==> config.mk <==
export PLATFORM = ihp-sg13g2
export DESIGN_NAME = weight_lfsr_sequencer_flat
export DESIGN_NICKNAME = d
export VERILOG_FILES = /design/src/rtl/wlfsr_seq_pkg.sv /design/src/rtl/weight_lfsr_sequencer_if.sv /design/src/rtl/wlfsr_seq_counter.sv /design/src/rtl/weight_lfsr_sequencer.sv /design/src/flat_wrapper.sv
export SDC_FILE = /design/constraint.sdc
export NUM_CORES = 1
export LEC_CHECK = 0
export BUFFER_PORTS_ARGS = -buffer_cell sg13g2_buf_2
export CAP_MARGIN = 20
export CORE_ASPECT_RATIO = 1.75
export CORE_MARGIN = 20
export CORE_UTILIZATION = 45
export CTS_BUF_LIST = sg13g2_buf_2
export DETAILED_ROUTE_END_ITERATION = 7
export GPL_TIMING_DRIVEN = 0
export PLACE_DENSITY = 0.81
export SYNTH_ARGS = -nofsm -noshare
export SYNTH_HDL_FRONTEND = slang
export SYNTH_SLANG_ARGS = --single-unit
==> constraint.sdc <==
create_clock -name CLK -period 1.8 [get_ports CLK]
set_input_delay 0.18 -clock CLK [delete_from_list [all_inputs] [get_ports CLK]]
set_output_delay 0.18 -clock CLK [all_outputs]
set_load 0.05 [all_outputs]
==> src/rtl/wlfsr_seq_pkg.sv <==
// rtl/wlfsr_seq_pkg.sv - shared types and constants for the weight LFSR sequencer
package wlfsr_seq_pkg;

    typedef enum logic [2:0] {
        S_IDLE,
        S_LOAD,
        S_READ,
        S_COMPUTE,
        S_DONE
    } seq_state_e;

    localparam logic [1:0] OP_LOAD    = 2'd0;
    localparam logic [1:0] OP_READ    = 2'd1;
    localparam logic [1:0] OP_COMPUTE = 2'd2;

    localparam int ROWS_DEF   = 486;
    localparam int ADDR_W_DEF = $clog2(ROWS_DEF);

endpackage

==> src/rtl/weight_lfsr_sequencer_if.sv <==
// rtl/weight_lfsr_sequencer_if.sv - command and seed-stream handshake bundle
interface weight_lfsr_sequencer_if #(
    parameter int ARG_W = 16,
    parameter int N_L   = 16
);
    logic             cmd_valid;
    logic             cmd_ready;
    logic [1:0]       cmd_op;
    logic [ARG_W-1:0] cmd_arg;
    logic             cmd_opt;
    logic             seed_valid;
    logic             seed_ready;
    logic [N_L-1:0]   seed_data;

    modport master (
        output cmd_valid, cmd_op, cmd_arg, cmd_opt, seed_valid, seed_data,
        input  cmd_ready, seed_ready
    );

    modport slave (
        input  cmd_valid, cmd_op, cmd_arg, cmd_opt, seed_valid, seed_data,
        output cmd_ready, seed_ready
    );
endinterface

==> src/rtl/wlfsr_seq_counter.sv <==
// rtl/wlfsr_seq_counter.sv - loadable up/down counter with terminal-value flag
module wlfsr_seq_counter #(
    parameter int W = 8
) (
    input  logic         clk,
    input  logic         rst,
    input  logic         load,
    input  logic [W-1:0] load_val,
    input  logic         en,
    input  logic         up,
    input  logic [W-1:0] term_val,
    output logic [W-1:0] count,
    output logic         term
);

    always_ff @(posedge clk or posedge rst) begin
        if (rst) begin
            count <= '0;
        end else if (load) begin
            count <= load_val;
        end else if (en) begin
            count <= up ? count + 1'b1 : count - 1'b1;
        end
    end

    assign term = (count == term_val);

endmodule

==> src/rtl/weight_lfsr_sequencer.sv <==
// rtl/weight_lfsr_sequencer.sv - command-driven control of the weight LFSR bank (option: WLFSR_SEQ_STAT_EN)
module weight_lfsr_sequencer
    import wlfsr_seq_pkg::*;
#(
    parameter int N_L_REG = 16,
    parameter int N_L     = 16,
    parameter int ROWS    = ROWS_DEF,
    parameter int ARG_W   = 16,
    localparam int SEL_W  = $clog2(N_L_REG),
    localparam int ADDR_W = $clog2(ROWS)
) (
    input  logic                 CLK,
    input  logic                 RESET,
    weight_lfsr_sequencer_if.slave bus,
    input  logic                 abort,
    output logic                 done,
    output logic                 err,
    output logic                 lfsr_load,
    output logic                 lfsr_en,
    output logic                 read_en,
    output logic                 compute_en,
    output logic                 lfsr_option_sel,
    output logic [SEL_W-1:0]     lfsr_sel,
    output logic [N_L-1:0]       LFSR_REG_INIT,
    output logic [ADDR_W-1:0]    READ_ADDR
`ifdef WLFSR_SEQ_STAT_EN
    ,
    output logic [31:0]          stat_lfsr_cycles
`endif
);

    seq_state_e state, state_n;

    logic cmd_ready_q, seed_ready_q;
    logic cmd_ready_n, seed_ready_n;
    logic err_n, lfsr_load_n, read_en_n, compute_en_n, opt_n;
    logic [SEL_W-1:0] sel_n;
    logic [N_L-1:0]   init_n;

    logic idx_load, idx_en, row_load, row_en, burst_load, burst_en;
    logic [SEL_W-1:0] idx_count;
    logic [ARG_W-1:0] burst_count;
    logic idx_term, row_term, burst_term;

    logic cmd_hs, seed_hs;

    assign bus.cmd_ready  = cmd_ready_q;
    assign bus.seed_ready = seed_ready_q;
    assign cmd_hs  = bus.cmd_valid & cmd_ready_q;
    assign seed_hs = bus.seed_valid & seed_ready_q;

    wlfsr_seq_counter #(.W(SEL_W)) u_idx_cnt (
        .clk      (CLK),
        .rst      (RESET),
        .load     (idx_load),
        .load_val ('0),
        .en       (idx_en),
        .up       (1'b1),
        .term_val (SEL_W'(N_L_REG - 1)),
        .count    (idx_count),
        .term     (idx_term)
    );

    wlfsr_seq_counter #(.W(ADDR_W)) u_row_cnt (
        .clk      (CLK),
        .rst      (RESET),
        .load     (row_load),
        .load_val (bus.cmd_arg[ADDR_W-1:0]),
        .en       (row_en),
        .up       (1'b1),
        .term_val (ADDR_W'(ROWS - 1)),
        .count    (READ_ADDR),
        .term     (row_term)
    );

    wlfsr_seq_counter #(.W(ARG_W)) u_burst_cnt (
        .clk      (CLK),
        .rst      (RESET),
        .load     (burst_load),
        .load_val (bus.cmd_arg),
        .en       (burst_en),
        .up       (1'b0),
        .term_val (ARG_W'(1)),
        .count    (burst_count),
        .term     (burst_term)
    );

    always_comb begin
        state_n      = state;
        seed_ready_n = 1'b0;
        err_n        = 1'b0;
        lfsr_load_n  = 1'b0;
        read_en_n    = 1'b0;
        compute_en_n = 1'b0;
        opt_n        = lfsr_option_sel;
        sel_n        = lfsr_sel;
        init_n       = LFSR_REG_INIT;
        idx_load     = 1'b0;
        idx_en       = 1'b0;
        row_load     = 1'b0;
        row_en       = 1'b0;
        burst_load   = 1'b0;
        burst_en     = 1'b0;

        case (state)
            S_IDLE: begin
                if (cmd_hs) begin
                    opt_n = bus.cmd_opt;
                    case (bus.cmd_op)
                        OP_LOAD: begin
                            state_n      = S_LOAD;
                            idx_load     = 1'b1;
                            seed_ready_n = 1'b1;
                        end
                        OP_READ: begin
                            if (bus.cmd_arg < ARG_W'(ROWS)) begin
                                state_n   = S_READ;
                                row_load  = 1'b1;
                                read_en_n = 1'b1;
                            end else begin
                                state_n = S_DONE;
                                err_n   = 1'b1;
                            end
                        end
                        OP_COMPUTE: begin
                            if (bus.cmd_arg != '0) begin
                                state_n      = S_COMPUTE;
                                burst_load   = 1'b1;
                                compute_en_n = 1'b1;
                            end else begin
                                state_n = S_DONE;
                            end
                        end
                        default: begin
                            state_n = S_DONE;
                            err_n   = 1'b1;
                        end
                    endcase
                end
            end
            S_LOAD: begin
                // The last seed's lfsr_load pulse is still issued in LOAD so DONE sees no strobes.
                if (abort) begin
                    state_n = S_IDLE;
                end else if (lfsr_load && lfsr_sel == SEL_W'(N_L_REG - 1)) begin
                    state_n = S_DONE;
                end else begin
                    seed_ready_n = !(seed_hs && idx_term);
                    if (seed_hs) begin
                        lfsr_load_n = 1'b1;
                        sel_n       = idx_count;
                        init_n      = bus.seed_data;
                        idx_en      = 1'b1;
                    end
                end
            end
            S_READ: begin
                if (abort) begin
                    state_n = S_IDLE;
                end else if (row_term) begin
                    state_n = S_DONE;
                end else begin
                    read_en_n = 1'b1;
                    row_en    = 1'b1;
                end
            end
            S_COMPUTE: begin
                if (abort) begin
                    state_n = S_IDLE;
                end else if (burst_term || burst_count == '0) begin
                    state_n = S_DONE;
                end else begin
                    compute_en_n = 1'b1;
                    burst_en     = 1'b1;
                end
            end
            S_DONE: begin
                state_n = S_IDLE;
            end
            default: begin
                state_n = S_IDLE;
            end
        endcase

        cmd_ready_n = (state_n == S_IDLE);
    end

    always_ff @(posedge CLK or posedge RESET) begin
        if (RESET) begin
            state           <= S_IDLE;
            cmd_ready_q     <= 1'b0;
            seed_ready_q    <= 1'b0;
            done            <= 1'b0;
            err             <= 1'b0;
            lfsr_load       <= 1'b0;
            lfsr_en         <= 1'b0;
            read_en         <= 1'b0;
            compute_en      <= 1'b0;
            lfsr_option_sel <= 1'b0;
            lfsr_sel        <= '0;
            LFSR_REG_INIT   <= '0;
        end else begin
            state           <= state_n;
            cmd_ready_q     <= cmd_ready_n;
            seed_ready_q    <= seed_ready_n;
            done            <= (state_n == S_DONE);
            err             <= err_n;
            lfsr_load       <= lfsr_load_n;
            lfsr_en         <= compute_en_n;
            read_en         <= read_en_n;
            compute_en      <= compute_en_n;
            lfsr_option_sel <= opt_n;
            lfsr_sel        <= sel_n;
            LFSR_REG_INIT   <= init_n;
        end
    end

`ifdef WLFSR_SEQ_STAT_EN
    always_ff @(posedge CLK or posedge RESET) begin
        if (RESET) begin
            stat_lfsr_cycles <= '0;
        end else if (lfsr_en && stat_lfsr_cycles != 32'hFFFF_FFFF) begin
            stat_lfsr_cycles <= stat_lfsr_cycles + 32'd1;
        end
    end
`endif

endmodule

==> src/flat_wrapper.sv <==
// flat-port wrapper written by rule: the top's interface ports become plain ports
module weight_lfsr_sequencer_flat import wlfsr_seq_pkg::*;
#(
    parameter int N_L_REG = 16,
    parameter int N_L     = 16,
    parameter int ROWS    = ROWS_DEF,
    parameter int ARG_W   = 16,
    localparam int SEL_W  = $clog2(N_L_REG),
    localparam int ADDR_W = $clog2(ROWS)
)
  (CLK, RESET, abort, done, err, lfsr_load, lfsr_en, read_en, compute_en, lfsr_option_sel, lfsr_sel, LFSR_REG_INIT, READ_ADDR, bus_cmd_valid, bus_cmd_op, bus_cmd_arg, bus_cmd_opt, bus_seed_valid, bus_seed_data, bus_cmd_ready, bus_seed_ready);
  weight_lfsr_sequencer_if #(.ARG_W(ARG_W), .N_L(N_L)) bus_i ();
  input  logic CLK;
  input  logic RESET;
  input  logic abort;
  output logic done;
  output logic err;
  output logic lfsr_load;
  output logic lfsr_en;
  output logic read_en;
  output logic compute_en;
  output logic lfsr_option_sel;
  output logic [SEL_W-1:0] lfsr_sel;
  output logic [N_L-1:0] LFSR_REG_INIT;
  output logic [ADDR_W-1:0] READ_ADDR;
  input wire logic [$bits(bus_i.cmd_valid)-1:0] bus_cmd_valid;
  input wire logic [$bits(bus_i.cmd_op)-1:0] bus_cmd_op;
  input wire logic [$bits(bus_i.cmd_arg)-1:0] bus_cmd_arg;
  input wire logic [$bits(bus_i.cmd_opt)-1:0] bus_cmd_opt;
  input wire logic [$bits(bus_i.seed_valid)-1:0] bus_seed_valid;
  input wire logic [$bits(bus_i.seed_data)-1:0] bus_seed_data;
  output wire logic [$bits(bus_i.cmd_ready)-1:0] bus_cmd_ready;
  output wire logic [$bits(bus_i.seed_ready)-1:0] bus_seed_ready;
  assign bus_i.cmd_valid = bus_cmd_valid;
  assign bus_i.cmd_op = bus_cmd_op;
  assign bus_i.cmd_arg = bus_cmd_arg;
  assign bus_i.cmd_opt = bus_cmd_opt;
  assign bus_i.seed_valid = bus_seed_valid;
  assign bus_i.seed_data = bus_seed_data;
  assign bus_cmd_ready = bus_i.cmd_ready;
  assign bus_seed_ready = bus_i.seed_ready;
  weight_lfsr_sequencer #(.N_L_REG(N_L_REG), .N_L(N_L), .ROWS(ROWS), .ARG_W(ARG_W)) u_core (.CLK(CLK), .RESET(RESET), .bus(bus_i), .abort(abort), .done(done), .err(err), .lfsr_load(lfsr_load), .lfsr_en(lfsr_en), .read_en(read_en), .compute_en(compute_en), .lfsr_option_sel(lfsr_option_sel), .lfsr_sel(lfsr_sel), .LFSR_REG_INIT(LFSR_REG_INIT), .READ_ADDR(READ_ADDR));
endmodule
# Word-level counts from Yosys, hierarchy flattened
# Index checks and enable logic that the tools add are counted.
# totals
word_cells	94
reg_bits	60
# op_classes
n_bitwise	4
order_cmp	1
n_reduce_logical	15
n_addsub	3
mux	47
n_eq_ne	10
# op_table
op	count
$mux W16	2
$mux W3	9
$mux W1	26
$mux W9	2
$eq A16 B1 Y1 const B	1
$logic_not A16 Y1	1
$lt A16 B9 Y1 const B	1
$reduce_bool A16 Y1	1
$sub A16 B1 Y16 const B	1
$pmux W3 S4	1
$add A9 B1 Y9 const B	1
$eq A9 B9 Y1 const B	1
$pmux W3 S3	1
$eq A4 B4 Y1 const B	2
$mux W4	2
$pmux W1 S2	4
$eq A3 B2 Y1 const B	2
$logic_not A3 Y1	2
$reduce_bool A2 Y1	3
$add A4 B1 Y4 const B	1
$reduce_and A4 Y1	1
$eq A3 B1 Y1 const B	1
$eq A3 B3 Y1 const B	1
$and A1 B1 Y1	2
9 further kinds	11

# Longest topological paths before layout
# Gate-level depths: netlist of the first run.
# logic_depth
ltp_word	7
depth_mapped	9

# By module
# Synthesis of the first run repeated with hierarchy kept, for this count alone.
# hier_totals
cells_unflattened	392
hier_area_um2	6812.7
# by_module_without_submodules
mod	instances	cells_per_inst	area_per_inst_um2
weight_lfsr_sequencer	1	114	2598.2
wlfsr_seq_counter (u_core.u_burst_cnt)	1	160	2371.2
wlfsr_seq_counter (u_core.u_row_cnt)	1	89	1324.4
wlfsr_seq_counter (u_core.u_idx_cnt)	1	29	518.9

# Least setup slack after synthesis of the first run
# No wires, ideal clock.
# synth_path
path_type	reg-to-reg
start	register u_core.state[2]
end	register u_core.lfsr_sel[3]
stages_incl_launch_ff	9
n_path_buf	3
setup_slack_ns	0.405
arrival_ns	1.272
required_time_ns	1.676
setup_time_ns	0.124
synth_period_minus_slack_ns	1.395
path_cell_list	dfrbpq_1 or2_1 buf_1 or3_1 or3_1 buf_2 inv_2 buf_2 mux2_1
# synth_between
elab_chain_cells	2
# synth_lines
item	line_no	text
start, declared	weight_lfsr_sequencer.sv:32	seq_state_e state, state_n;
start signal, assigned	weight_lfsr_sequencer.sv:203	state <= state_n;
$eq A3 B1 Y1	weight_lfsr_sequencer.sv:105	case (state)
$reduce_and A4 Y1 (no line)	-	
end signal, assigned	weight_lfsr_sequencer.sv:213	lfsr_sel <= sel_n;
end, declared	weight_lfsr_sequencer.sv:23	output logic [SEL_W-1:0] lfsr_sel,
# Every way passes these cells.
# A chain may end at the register's enable or synchronous reset.

# Final worst setup path of the first run
# layout_path
start	register u_core.u_burst_cnt.count[1]
end	register u_core.cmd_ready_q, in the netlist u_core.bus.cmd_ready
# layout_between
elab_chain_cells	6
word_cells_on_any_way	7
cone_classes	1 x eq/ne; 3 x mux; 3 x reduce/logical
# layout_lines
item	line_no	text
start, declared	wlfsr_seq_counter.sv:12	output logic [W-1:0] count,
start signal, assigned	wlfsr_seq_counter.sv:20	count <= load_val;
start signal, assigned	wlfsr_seq_counter.sv:22	count <= up ? count + 1'b1 : count - 1'b1;
$eq A16 B1 Y1 or $logic_not A16 Y1 (tied branches)	wlfsr_seq_counter.sv:26, weight_lfsr_sequencer.sv:170	
$logic_or A1 B1 Y1 *	weight_lfsr_sequencer.sv:170	end else if (burst_term || burst_count == '0) begin
$mux W3 *	weight_lfsr_sequencer.sv:170	
$mux W3 *	weight_lfsr_sequencer.sv:168	if (abort) begin
$pmux W3 S4 *	weight_lfsr_sequencer.sv:105	
$logic_not A3 Y1 *	weight_lfsr_sequencer.sv:185	cmd_ready_n = (state_n == S_IDLE);
net u_core.cmd_ready_n	weight_lfsr_sequencer.sv:35	logic cmd_ready_n, seed_ready_n;
end signal, assigned	weight_lfsr_sequencer.sv:204	cmd_ready_q <= cmd_ready_n;
end, declared	weight_lfsr_sequencer.sv:34	logic cmd_ready_q, seed_ready_q;
# Mark *: on every way through the listed nets, which the timed path passes. The rest lies on a longest branch.

==> flow_summary_export.csv, run 1 <==
group,metric,value,unit
status,violations,"fanout limit",
logic_synthesis,ys_seq_area_share,53.10,%
sta,skew,0.01549,ns
global_route,grt_util_metal3,10.61,%
clocking,cts_buffers,17,
floorplanning,io_pins,78,
routing,antenna_left,0,
finish,nFillCells,634,
floorplanning,dieArea,22840,sq um
finish,nets,451,
floorplanning,row_count,37,
clocking,h-tree-depth,4,
logic_synthesis,synthTopCellsByCount,"dfrbpq_1, mux2_1, inv_1, nand2_1, o21ai_1",
worst_setup_path,cp.required,1.96,ns
clocking,path_clk_slew,0.06,ns
placement,routabilityCongestion,0.5593,
routing,drt_iter0_drc,178,
logic_synthesis,synthDistinctLibCells,32,
clocking,clock_latency,0.31,ns
floorplanning,die_w,123.1,microns
power,switchingPower,1455,uW
clocking,cts-root-buf,"buf_2",
sta,fin_crit,1.625,ns
global_route,grt-ovfl-total,0,
logic_synthesis,synth.cell_area,5443,sq um
flow_run,maxCapViolations,0,
global_route,grt_util_metal2,18.87,%
logic_synthesis,yosys-top-cells-area,"dfrbpq_1, mux2_1, o21ai_1, nand2_1, xnor2_1",
worst_setup_path,crit_type,"flop to flop",
floorplanning,dieHeight,185.5,microns
placement,hpwlAfterDp,9193,microns
power,ir_drop,5.972,mV
floorplanning,floorplan.initialDensity,47.14,%
logic_synthesis,synth_nets,337,
logic_synthesis,synth_top_area_share,53.10,%
global_route,grt_pass1_wl,17820,microns
routing,drc,0,
logic_synthesis,syn_avg_cell_area,18.33,sq um
routing,post_drt_wl_per_cell,27.80,microns
routing,dr.pass1.iters,4,
worst_setup_path,cp-start-kind,"flop",
sta,drv_slew,0,
clocking,clockBufferDepth,2,
sta,tightest_slew,0.3516,ns
worst_setup_path,critPathArrivalTime,1.79,ns
worst_setup_path,end_kind,"flop",
routing,vias_per_cell,6.312,
logic_synthesis,yosys_warnings,1,
power,p_total,4618,uW
routing,wl,11510,microns
power,power_frac_comb,31.1,%
power,clockPowerShare,10.6,%
global_route,top_usage_layer,"Metal2",
min_path,hp-class,"input port to flop",
placement,port_buffers,77,
sta,hold_viol_final,0,
finish,num_antenna_cells,0,
power,switching_share,31.51,%
routing,vias,2613,
logic_synthesis,syn-instance-count,297,
clocking,cts_tree,"done",
finish,areaGrowthSynthToFinish,18.73,%
floorplanning,fp.coreArea,11550,sq um
status,run_status,"complete, but fails checks",
sta,rsz0062_at_grt,"false",
sta,setup_viol,0,
logic_synthesis,ys.flop_type,"dfrbpq_1",
floorplanning,taps,0,
sta,slew_headroom,85.98,%
power,p_leak,0.3512,uW
power,p_seq_share,58.4,%
power,p_int,3162,uW
finish,drive_gt1_share,26.33,%
global_route,grt_pass1_vias,2585,
finish,finish.utilization,55.97,%
global_route,antenna_found_initial,0,
sta,fmax,615.5,MHz
sta,drv_fanout,1,
logic_synthesis,yosysTopAreaCell,"dfrbpq_1",
global_route,use_metal4,0.3580,%
sta,period_share,90.26,%
logic_synthesis,ys_ff_latch,59,
clocking,cts_setup_buffers,0,
power,power_density,714.6,nW/um^2
logic_synthesis,yosysMostFrequentCell,"dfrbpq_1",
global_route,grt_util_all_layers,7.156,%
worst_setup_path,crit_fanout,8,
global_route,grt_max_degree,17,
clocking,clock_sinks,59,
[worst max-delay path: stages (launching register included)]
cell and delay [ns]:
dfrbpq_1 0.24, nor4_1 0.29, nand4_1 0.17, buf_4 0.14, and2_1 0.08, buf_4 0.07, buf_1 0.14, or2_1 0.13
buf_4 0.09, nor4_2 0.12
[stage by stage]
stage / cell area, sq um / TNS, ns / cells / hold slack, ns / setup slack, ns
final: 6463 / 0 / 414 / 0.05182 / 0.1753
after global routing: 6463 / 0 / 414 / 0.008045 / 0.08037
after CTS: 6447 / 0 / 413 / 0.007586 / 0.1989
after detailed placement: 6265 / 0 / 391 / 0.2917 / 0.2206
after global placement: 6142 / -1.735 / 374 / 0.2845 / -0.03610
after floorplan: 5443 / 0 / 297 / 0.2657 / 0.3773
[cells in the final DEF (no fill, tap or decap), types with 6 or more instances in the layout]
cell and n:
or3_1 6, or2_1 7, a21oi_1 6, mux2_1 25, buf_1 23, a21o_1 9
nand4_1 10, a22oi_1 11, buf_2 98, xnor2_1 9, o21ai_1 19, nor3_1 13
nor2_1 15, inv_1 28, nand2_1 19, nor4_1 6, dfrbpq_1 59, nand3_1 8
[what timing repair did]
| item | CTS | global route |
|---|---|---|
| hold endpoints to repair | 0 | 1 |
| resized for setup | 0 | 0 |
| hold buffers | 0 | 1 |
[kinds of logic after synthesis]
family	after synthesis	share of synthesized area [%]
AND/OR/NAND/NOR	115	21.13
XOR/XNOR	12	3.200
multiplexers	25	8.334
buffers and inverters	37	4.700
flip-flops	59	53.10
AO/OA/AOI/OAI	49	9.526
[per-layer routing]
layer / routed length, microns / part of all wire (%)
Metal2: 5895 / 51
Metal3: 4996 / 43
Metal4: 590 / 5.1
Metal5: 25 / 0.22
[path summary, 6_finish.rpt]
check	slack (ns)	from	cells after the start	endpoint
worst max-delay path	0.18	u_core.u_burst_cnt.count[1]	9	u_core.bus.cmd_ready
worst min-delay path	0.05	bus_cmd_arg[4]	3	u_core.u_burst_cnt.count[4]
worst max register to register	0.18	u_core.u_burst_cnt.count[1]	9	u_core.bus.cmd_ready
worst min register to register	0.31	u_core.lfsr_sel[1]	2	u_core.lfsr_sel[1]
max in group asynchronous	1.04	RESET	5	u_core.lfsr_option_sel
min in group asynchronous	0.30	RESET	3	u_core.u_burst_cnt.count[7]
[cell type report]
class | count | area [sq um] | share of cell area [%]
clock buffers | 17 | 154.2 | 2.386
multi-input cells | 201 | 2297 | 35.54
plain buffers | 13 | 123.4 | 1.909
inverters | 24 | 132.5 | 2.049
flip-flops and latches | 59 | 2890 | 44.72
clock inverters | 5 | 27.22 | 0.4211
repair buffers | 95 | 838.3 | 12.97
[power groups by stage]
stage | Clock [uW] | Sequential, uW | Combinational, uW
after CTS | 502 | 2690 | 1450
final | 489 | 2690 | 1430
after detailed placement | 0 | 2720 | 1440
after global placement | 0 | 2700 | 1410
after floorplan | 0 | 3180 | 526
after global routing | 554 | 2740 | 1540
[state kept, by name, summed over array words and instances (netlist names)]
signal                    cells
u_core.bus.seed_ready         1
u_core.u_row_cnt.count        9
u_core.u_idx_cnt.count        4
u_core.lfsr_en                1
u_core.lfsr_load              1
u_core.u_burst_cnt.count     16
u_core.bus.cmd_ready          1
u_core.err                    1
u_core.read_en                1
u_core.LFSR_REG_INIT         16
u_core.state                  3
u_core.lfsr_sel               4
u_core.lfsr_option_sel        1
Power figures use the tool's default switching activity.
==> run 2, diff against run 1 <==
Settings changed: CTS_BUF_LIST sg13g2_buf_2 to not set.
==> flow_summary_export.csv, run 2 (synthesis results as in run 1) <==
group,metric,value,unit
status,run_status,"complete, but fails checks",
status,violations,"fanout limit",
worst_setup_path,critPathBufInv,4,
worst_setup_path,path_cells,"nor4_1, nand4_1, buf_4, and2_1, buf_4, buf_1, or2_1, buf_4, nor4_2",
floorplanning,fp.coreArea,11550,sq um
worst_setup_path,critPathArrivalTime,1.75,ns
worst_setup_path,cp.required,1.95,ns
routing,routed.top_layer,"Metal4",
finish,layout_common_cells,"buf_2, dfrbpq_1, inv_1, mux2_1, buf_1",
routing,drt-metal2-wl,6297,microns
sta,period_share,89.19,%
global_route,grt_util_all_layers,7.459,%
finish,layout.cells.most_common,"buf_2",
min_path,hp-class,"input port to flop",
sta,fin_crit,1.605,ns
min_path,hold_depth,3,
clocking,cts_resized,0,
placement,placed_area,6265,sq um
worst_setup_path,end_kind,"flop",
routing,vias,2627,
worst_setup_path,slowest_stage,"nor4_1",
clocking,path_clk_slew,0.03,ns
power,p_leak,0.3381,uW
routing,wl,11870,microns
sta,hold_viol_final,0,
sta,drv_slew,0,
floorplanning,io_pins,78,
worst_setup_path,critPathMostFrequentCell,"buf_4",
routing,metal3_wirelength,5053,microns
finish,top_regs,"u_core.LFSR_REG_INIT: 16 flops, u_core.u_burst_cnt.count: 16 flops, u_core.u_row_cnt.count: 9 flops",
floorplanning,dieArea,22840,sq um
worst_setup_path,rr_endpoint,"u_core.bus.cmd_ready",
routing,dr.pass1.iters,4,
sta,tns,0,ns
finish,fin_area,7042,sq um
worst_setup_path,crit_type,"flop to flop",
floorplanning,taps,0,
finish,areaGrowthSynthToFinish,29.37,%
sta,fmax,622.9,MHz
routing,wl_metal4,514,microns
routing,vias_per_cell,6.361,
finish,finish.utilization,60.98,%
clocking,cts-root-buf,"buf_8",
clocking,clock_latency,0.29,ns
floorplanning,row_count,37,
routing,post_drt_wl_per_cell,28.73,microns
clocking,cts_buffers,17,
sta,drv_fanout,1,
global_route,grt_pass1_wl,18230,microns
power,power_density,848.7,nW/um^2
finish,nets,450,
routing,drt_iter0_drc,192,
finish,drive_gt1_share,26.39,%
worst_setup_path,r2r_cells,9,
placement,place_ws,0.2206,ns
global_route,grt-ovfl-total,0,
worst_setup_path,regToRegSetupSlack,0.19,ns
clocking,h-tree-depth,4,
worst_setup_path,crit_fanout,8,
sta,slew_headroom,86.50,%
worst_setup_path,cp-start-kind,"flop",
worst_setup_path,reg2reg_from,"u_core.u_burst_cnt.count[1]",
routing,drc,0,
sta,rsz0062_at_grt,"false",
sta,setup_viol,0,
clocking,cts_hold_buf,0,
sta,tightest_slew,0.3384,ns
worst_setup_path,crit_family,"simple AND/OR/NAND/NOR gates",
placement,routabilityCongestion,0.5593,
finish,num_antenna_cells,0,
placement,hpwlAfterDp,9193,microns
clocking,cts_setup_buffers,0,
clocking,cts_tree,"done",
min_path,whs_endpoint,"u_core.u_burst_cnt.count[14]",
clocking,clock_sinks,59,
power,p_total,5976,uW
worst_setup_path,slowest_delay,0.28,ns
power,ir_drop,8.664,mV
min_path,hold_start,"bus_cmd_arg[14]",
global_route,grt_pass1_vias,2584,
placement,port_buffers,77,
global_route,antenna_found_initial,0,
floorplanning,dieHeight,185.5,microns
clocking,clockBufferDepth,2,
floorplanning,floorplan.initialDensity,47.14,%
sta,fin_ws,0.1945,ns
global_route,grt_max_degree,17,
floorplanning,die_w,123.1,microns
routing,antenna_left,0,
flow_run,maxCapViolations,0,
sta,skew,0.006475,ns
-- run 2: routing by layer --
layer / vias up / global-route usage (%)
Metal5: - / 0
Metal4: 0 / 0.2949
Metal3: 65 / 10.35
Metal2: 1217 / 20.72
Metal1: 1345 / -
-- run 2: where the power goes --
part | internal [uW] | switching [uW] | total [uW]
registers | 2460 | 250 | 2710
logic | 521 | 920 | 1440
clock network | 1330 | 488 | 1820
-- run 2: how the worst max path moves through the flow --
stage                                start                   endpoint  slack (ns)  cells past startpoint
3_5_place_dp   u_core.u_burst_cnt.count[1]       u_core.bus.cmd_ready        0.22                      9
4_1_cts        u_core.u_burst_cnt.count[1]       u_core.bus.cmd_ready        0.20                      9
6_report       u_core.u_burst_cnt.count[1]       u_core.bus.cmd_ready        0.19                      9
5_1_grt        u_core.u_burst_cnt.count[1]       u_core.bus.cmd_ready        0.08                      9
2_1_floorplan                        RESET    u_core.LFSR_REG_INIT[0]        0.38                      1
3_3_place_gp                         RESET  u_core.u_row_cnt.count[1]       -0.04                      2
-- run 2: worst min-delay path, cell delays in order --
cell     delay (ns)
buf_2          0.06
nand2_1        0.04
o21ai_1        0.04
-- run 2: per-stage QoR --
| stage | hold slack, ns | instances |
|---|---|---|
| after floorplan | 0.2657 | 297 |
| after global placement | 0.2845 | 374 |
| after detailed placement | 0.2917 | 391 |
| after CTS | 0.03861 | 413 |
| after global routing | 0.04404 | 413 |
| final | 0.05851 | 413 |
-- run 2: cell type report --
cell class | instances | area (sq um)
clock inverter | 5 | 27.22
buffer | 13 | 123.4
fill | 567 | 4505
timing repair buffer | 94 | 821.9
clock buffer | 17 | 749.3
inverter | 24 | 132.5
multi-input combinational | 201 | 2297
sequential | 59 | 2890
==> run 3, diff against run 2 <==
Settings changed: CORE_UTILIZATION 45 to 35, PLACE_DENSITY 0.81 to 0.67, RECOVER_POWER set to 25.
==> flow_summary_export.csv, run 3 (synthesis results as in run 1) <==
group,metric,value,unit
status,run_status,"complete, but fails checks",
status,violations,"fanout limit",
global_route,grt_pass1_wl,18270,microns
routing,dr.pass1.iters,4,
sta,fin_crit,1.673,ns
worst_setup_path,crit_path_end,"u_core.bus.cmd_ready",
finish,top_regs,"u_core.LFSR_REG_INIT: 16 flops, u_core.u_burst_cnt.count: 16 flops, u_core.u_row_cnt.count: 9 flops",
floorplanning,io_pins,78,
worst_setup_path,crit_start,"u_core.u_burst_cnt.count[1]",
finish,areaGrowthSynthToFinish,29.30,%
worst_setup_path,r2r_cells,9,
sta,skew,0.001911,ns
floorplanning,dieHeight,205.0,microns
sta,fmax,597.7,MHz
routing,wl,12220,microns
power,switchingPower,1651,uW
worst_setup_path,cp-start-kind,"flop",
worst_setup_path,crit_type,"flop to flop",
clocking,cts-root-buf,"buf_8",
worst_setup_path,reg2reg_from,"u_core.u_burst_cnt.count[1]",
floorplanning,taps,0,
worst_setup_path,critPathArrivalTime,1.83,ns
routing,vias_per_cell,6.295,
min_path,hp-class,"input port to flop",
global_route,grt_pass1_vias,2598,
routing,antenna_left,0,
placement,place_ws,0.1502,ns
power,p_int,4318,uW
finish,num_antenna_cells,0,
finish,finish.utilization,47.12,%
placement,routabilityCongestion,0.5169,
power,power_density,848.1,nW/um^2
sta,tightest_slew,0.3532,ns
power,clockPowerShare,30.5,%
global_route,grt-ovfl-total,0,
sta,drv_slew,0,
worst_setup_path,cp.required,1.95,ns
sta,slew_headroom,85.91,%
worst_setup_path,rr_endpoint,"u_core.bus.cmd_ready",
clocking,cts_tree,"done",
global_route,antenna_found_initial,0,
routing,drt_iter0_drc,120,
finish,nets,450,
global_route,grt_util_all_layers,6.292,%
global_route,grt_max_degree,17,
floorplanning,row_count,42,
routing,vias,2600,
routing,wl_metal4,715,microns
clocking,h-tree-depth,4,
clocking,cts_resized,0,
routing,metal3_wirelength,5341,microns
power,power_frac_comb,24.1,%
power,ir_drop,5.230,mV
finish,layout_common_cells,"buf_2, dfrbpq_1, inv_1, buf_1, mux2_1",
clocking,cts_setup_buffers,0,
worst_setup_path,end_kind,"flop",
clocking,clock_sinks,59,
floorplanning,floorplan.initialDensity,36.44,%
sta,period_share,92.96,%
sta,tns,0,ns
finish,layout.cells.most_common,"buf_2",
worst_setup_path,crit_fanout,8,
placement,port_buffers,77,
power,switching_share,27.66,%
power,p_leak,0.5452,uW
floorplanning,die_w,134.3,microns
worst_setup_path,regToRegSetupSlack,0.13,ns
placement,hpwlAfterDp,9652,microns
clocking,clockBufferDepth,2,
routing,drt-metal2-wl,6165,microns
sta,drv_fanout,1,
floorplanning,dieArea,27520,sq um
power,p_seq_share,45.4,%
sta,fin_ws,0.1268,ns
routing,post_drt_wl_per_cell,29.59,microns
clocking,clock_latency,0.29,ns
sta,setup_viol,0,
floorplanning,fp.coreArea,14940,sq um
flow_run,maxCapViolations,0,
finish,nFillCells,861,
routing,drc,0,
clocking,path_clk_slew,0.03,ns
clocking,cts_buffers,17,
sta,hold_viol_final,0,
clocking,cts_hold_buf,0,
sta,rsz0062_at_grt,"false",
finish,drive_gt1_share,25.91,%
run 3: area by class of cell:
| cell class | instances | area, sq um | area share [%] |
|---|---|---|---|
| Buffer | 13 | 123.4 | 1.753 |
| Clock buffer | 17 | 749.3 | 10.65 |
| Clock inverter | 5 | 27.22 | 0.3867 |
| Inverter | 24 | 132.5 | 1.882 |
| Multi-Input combinational cell | 201 | 2297 | 32.64 |
| Sequential cell | 59 | 2890 | 41.07 |
| Timing Repair Buffer | 94 | 818.3 | 11.63 |
run 3: power by group through the flow:
| stage | logic [uW] | registers, uW | clock network (uW) |
|---|---|---|---|
| CTS | 1460 | 2710 | 1840 |
| floorplan | 526 | 3180 | 0 |
| finish | 1440 | 2710 | 1820 |
| detailed placement | 1450 | 2720 | 0 |
| global placement | 1420 | 2710 | 0 |
| global route | 1540 | 2750 | 1910 |
run 3: worst min path at each step:
stage                                             from                           end  slack, ns  cells after the start
after floorplan           u_core.u_burst_cnt.count[15]  u_core.u_burst_cnt.count[15]       0.27                      2
after global placement              u_core.lfsr_sel[1]            u_core.lfsr_sel[1]       0.29                      2
after detailed placement            u_core.lfsr_sel[1]            u_core.lfsr_sel[1]       0.29                      2
after CTS                              bus_cmd_arg[10]  u_core.u_burst_cnt.count[10]       0.06                      3
after global routing                       bus_cmd_opt        u_core.lfsr_option_sel       0.06                      2
final                                  bus_cmd_arg[10]  u_core.u_burst_cnt.count[10]       0.07                      3
run 3: metal layers:
| layer | GRT usage (%) | part of all wire [%] | vias up |
|---|---|---|---|
| Metal5 | 0 | 0 | - |
| Metal1 | - | - | 1332 |
| Metal2 | 16.77 | 50 | 1168 |
| Metal4 | 0.2035 | 5.9 | 0 |
| Metal3 | 9.096 | 44 | 100 |
run 3: stage by stage:
step	cell area [sq um]	power, uW	hold WS, ns	std cells
2_1_floorplan	5443	3703	0.2657	297
3_3_place_gp	6142	4132	0.2856	374
3_5_place_dp	6265	4173	0.2904	391
4_1_cts	7042	6015	0.06023	413
5_1_grt	7038	6203	0.05526	413
6_report	7038	5969	0.07334	413
run 3: worst max-delay path: stages, from the launching register on:
cell and delay [ns]:
dfrbpq_1 0.23, nor4_1 0.33, nand4_1 0.19, buf_4 0.14
and2_1 0.08, buf_4 0.07, buf_1 0.14, or2_1 0.14
buf_4 0.09, nor4_2 0.13
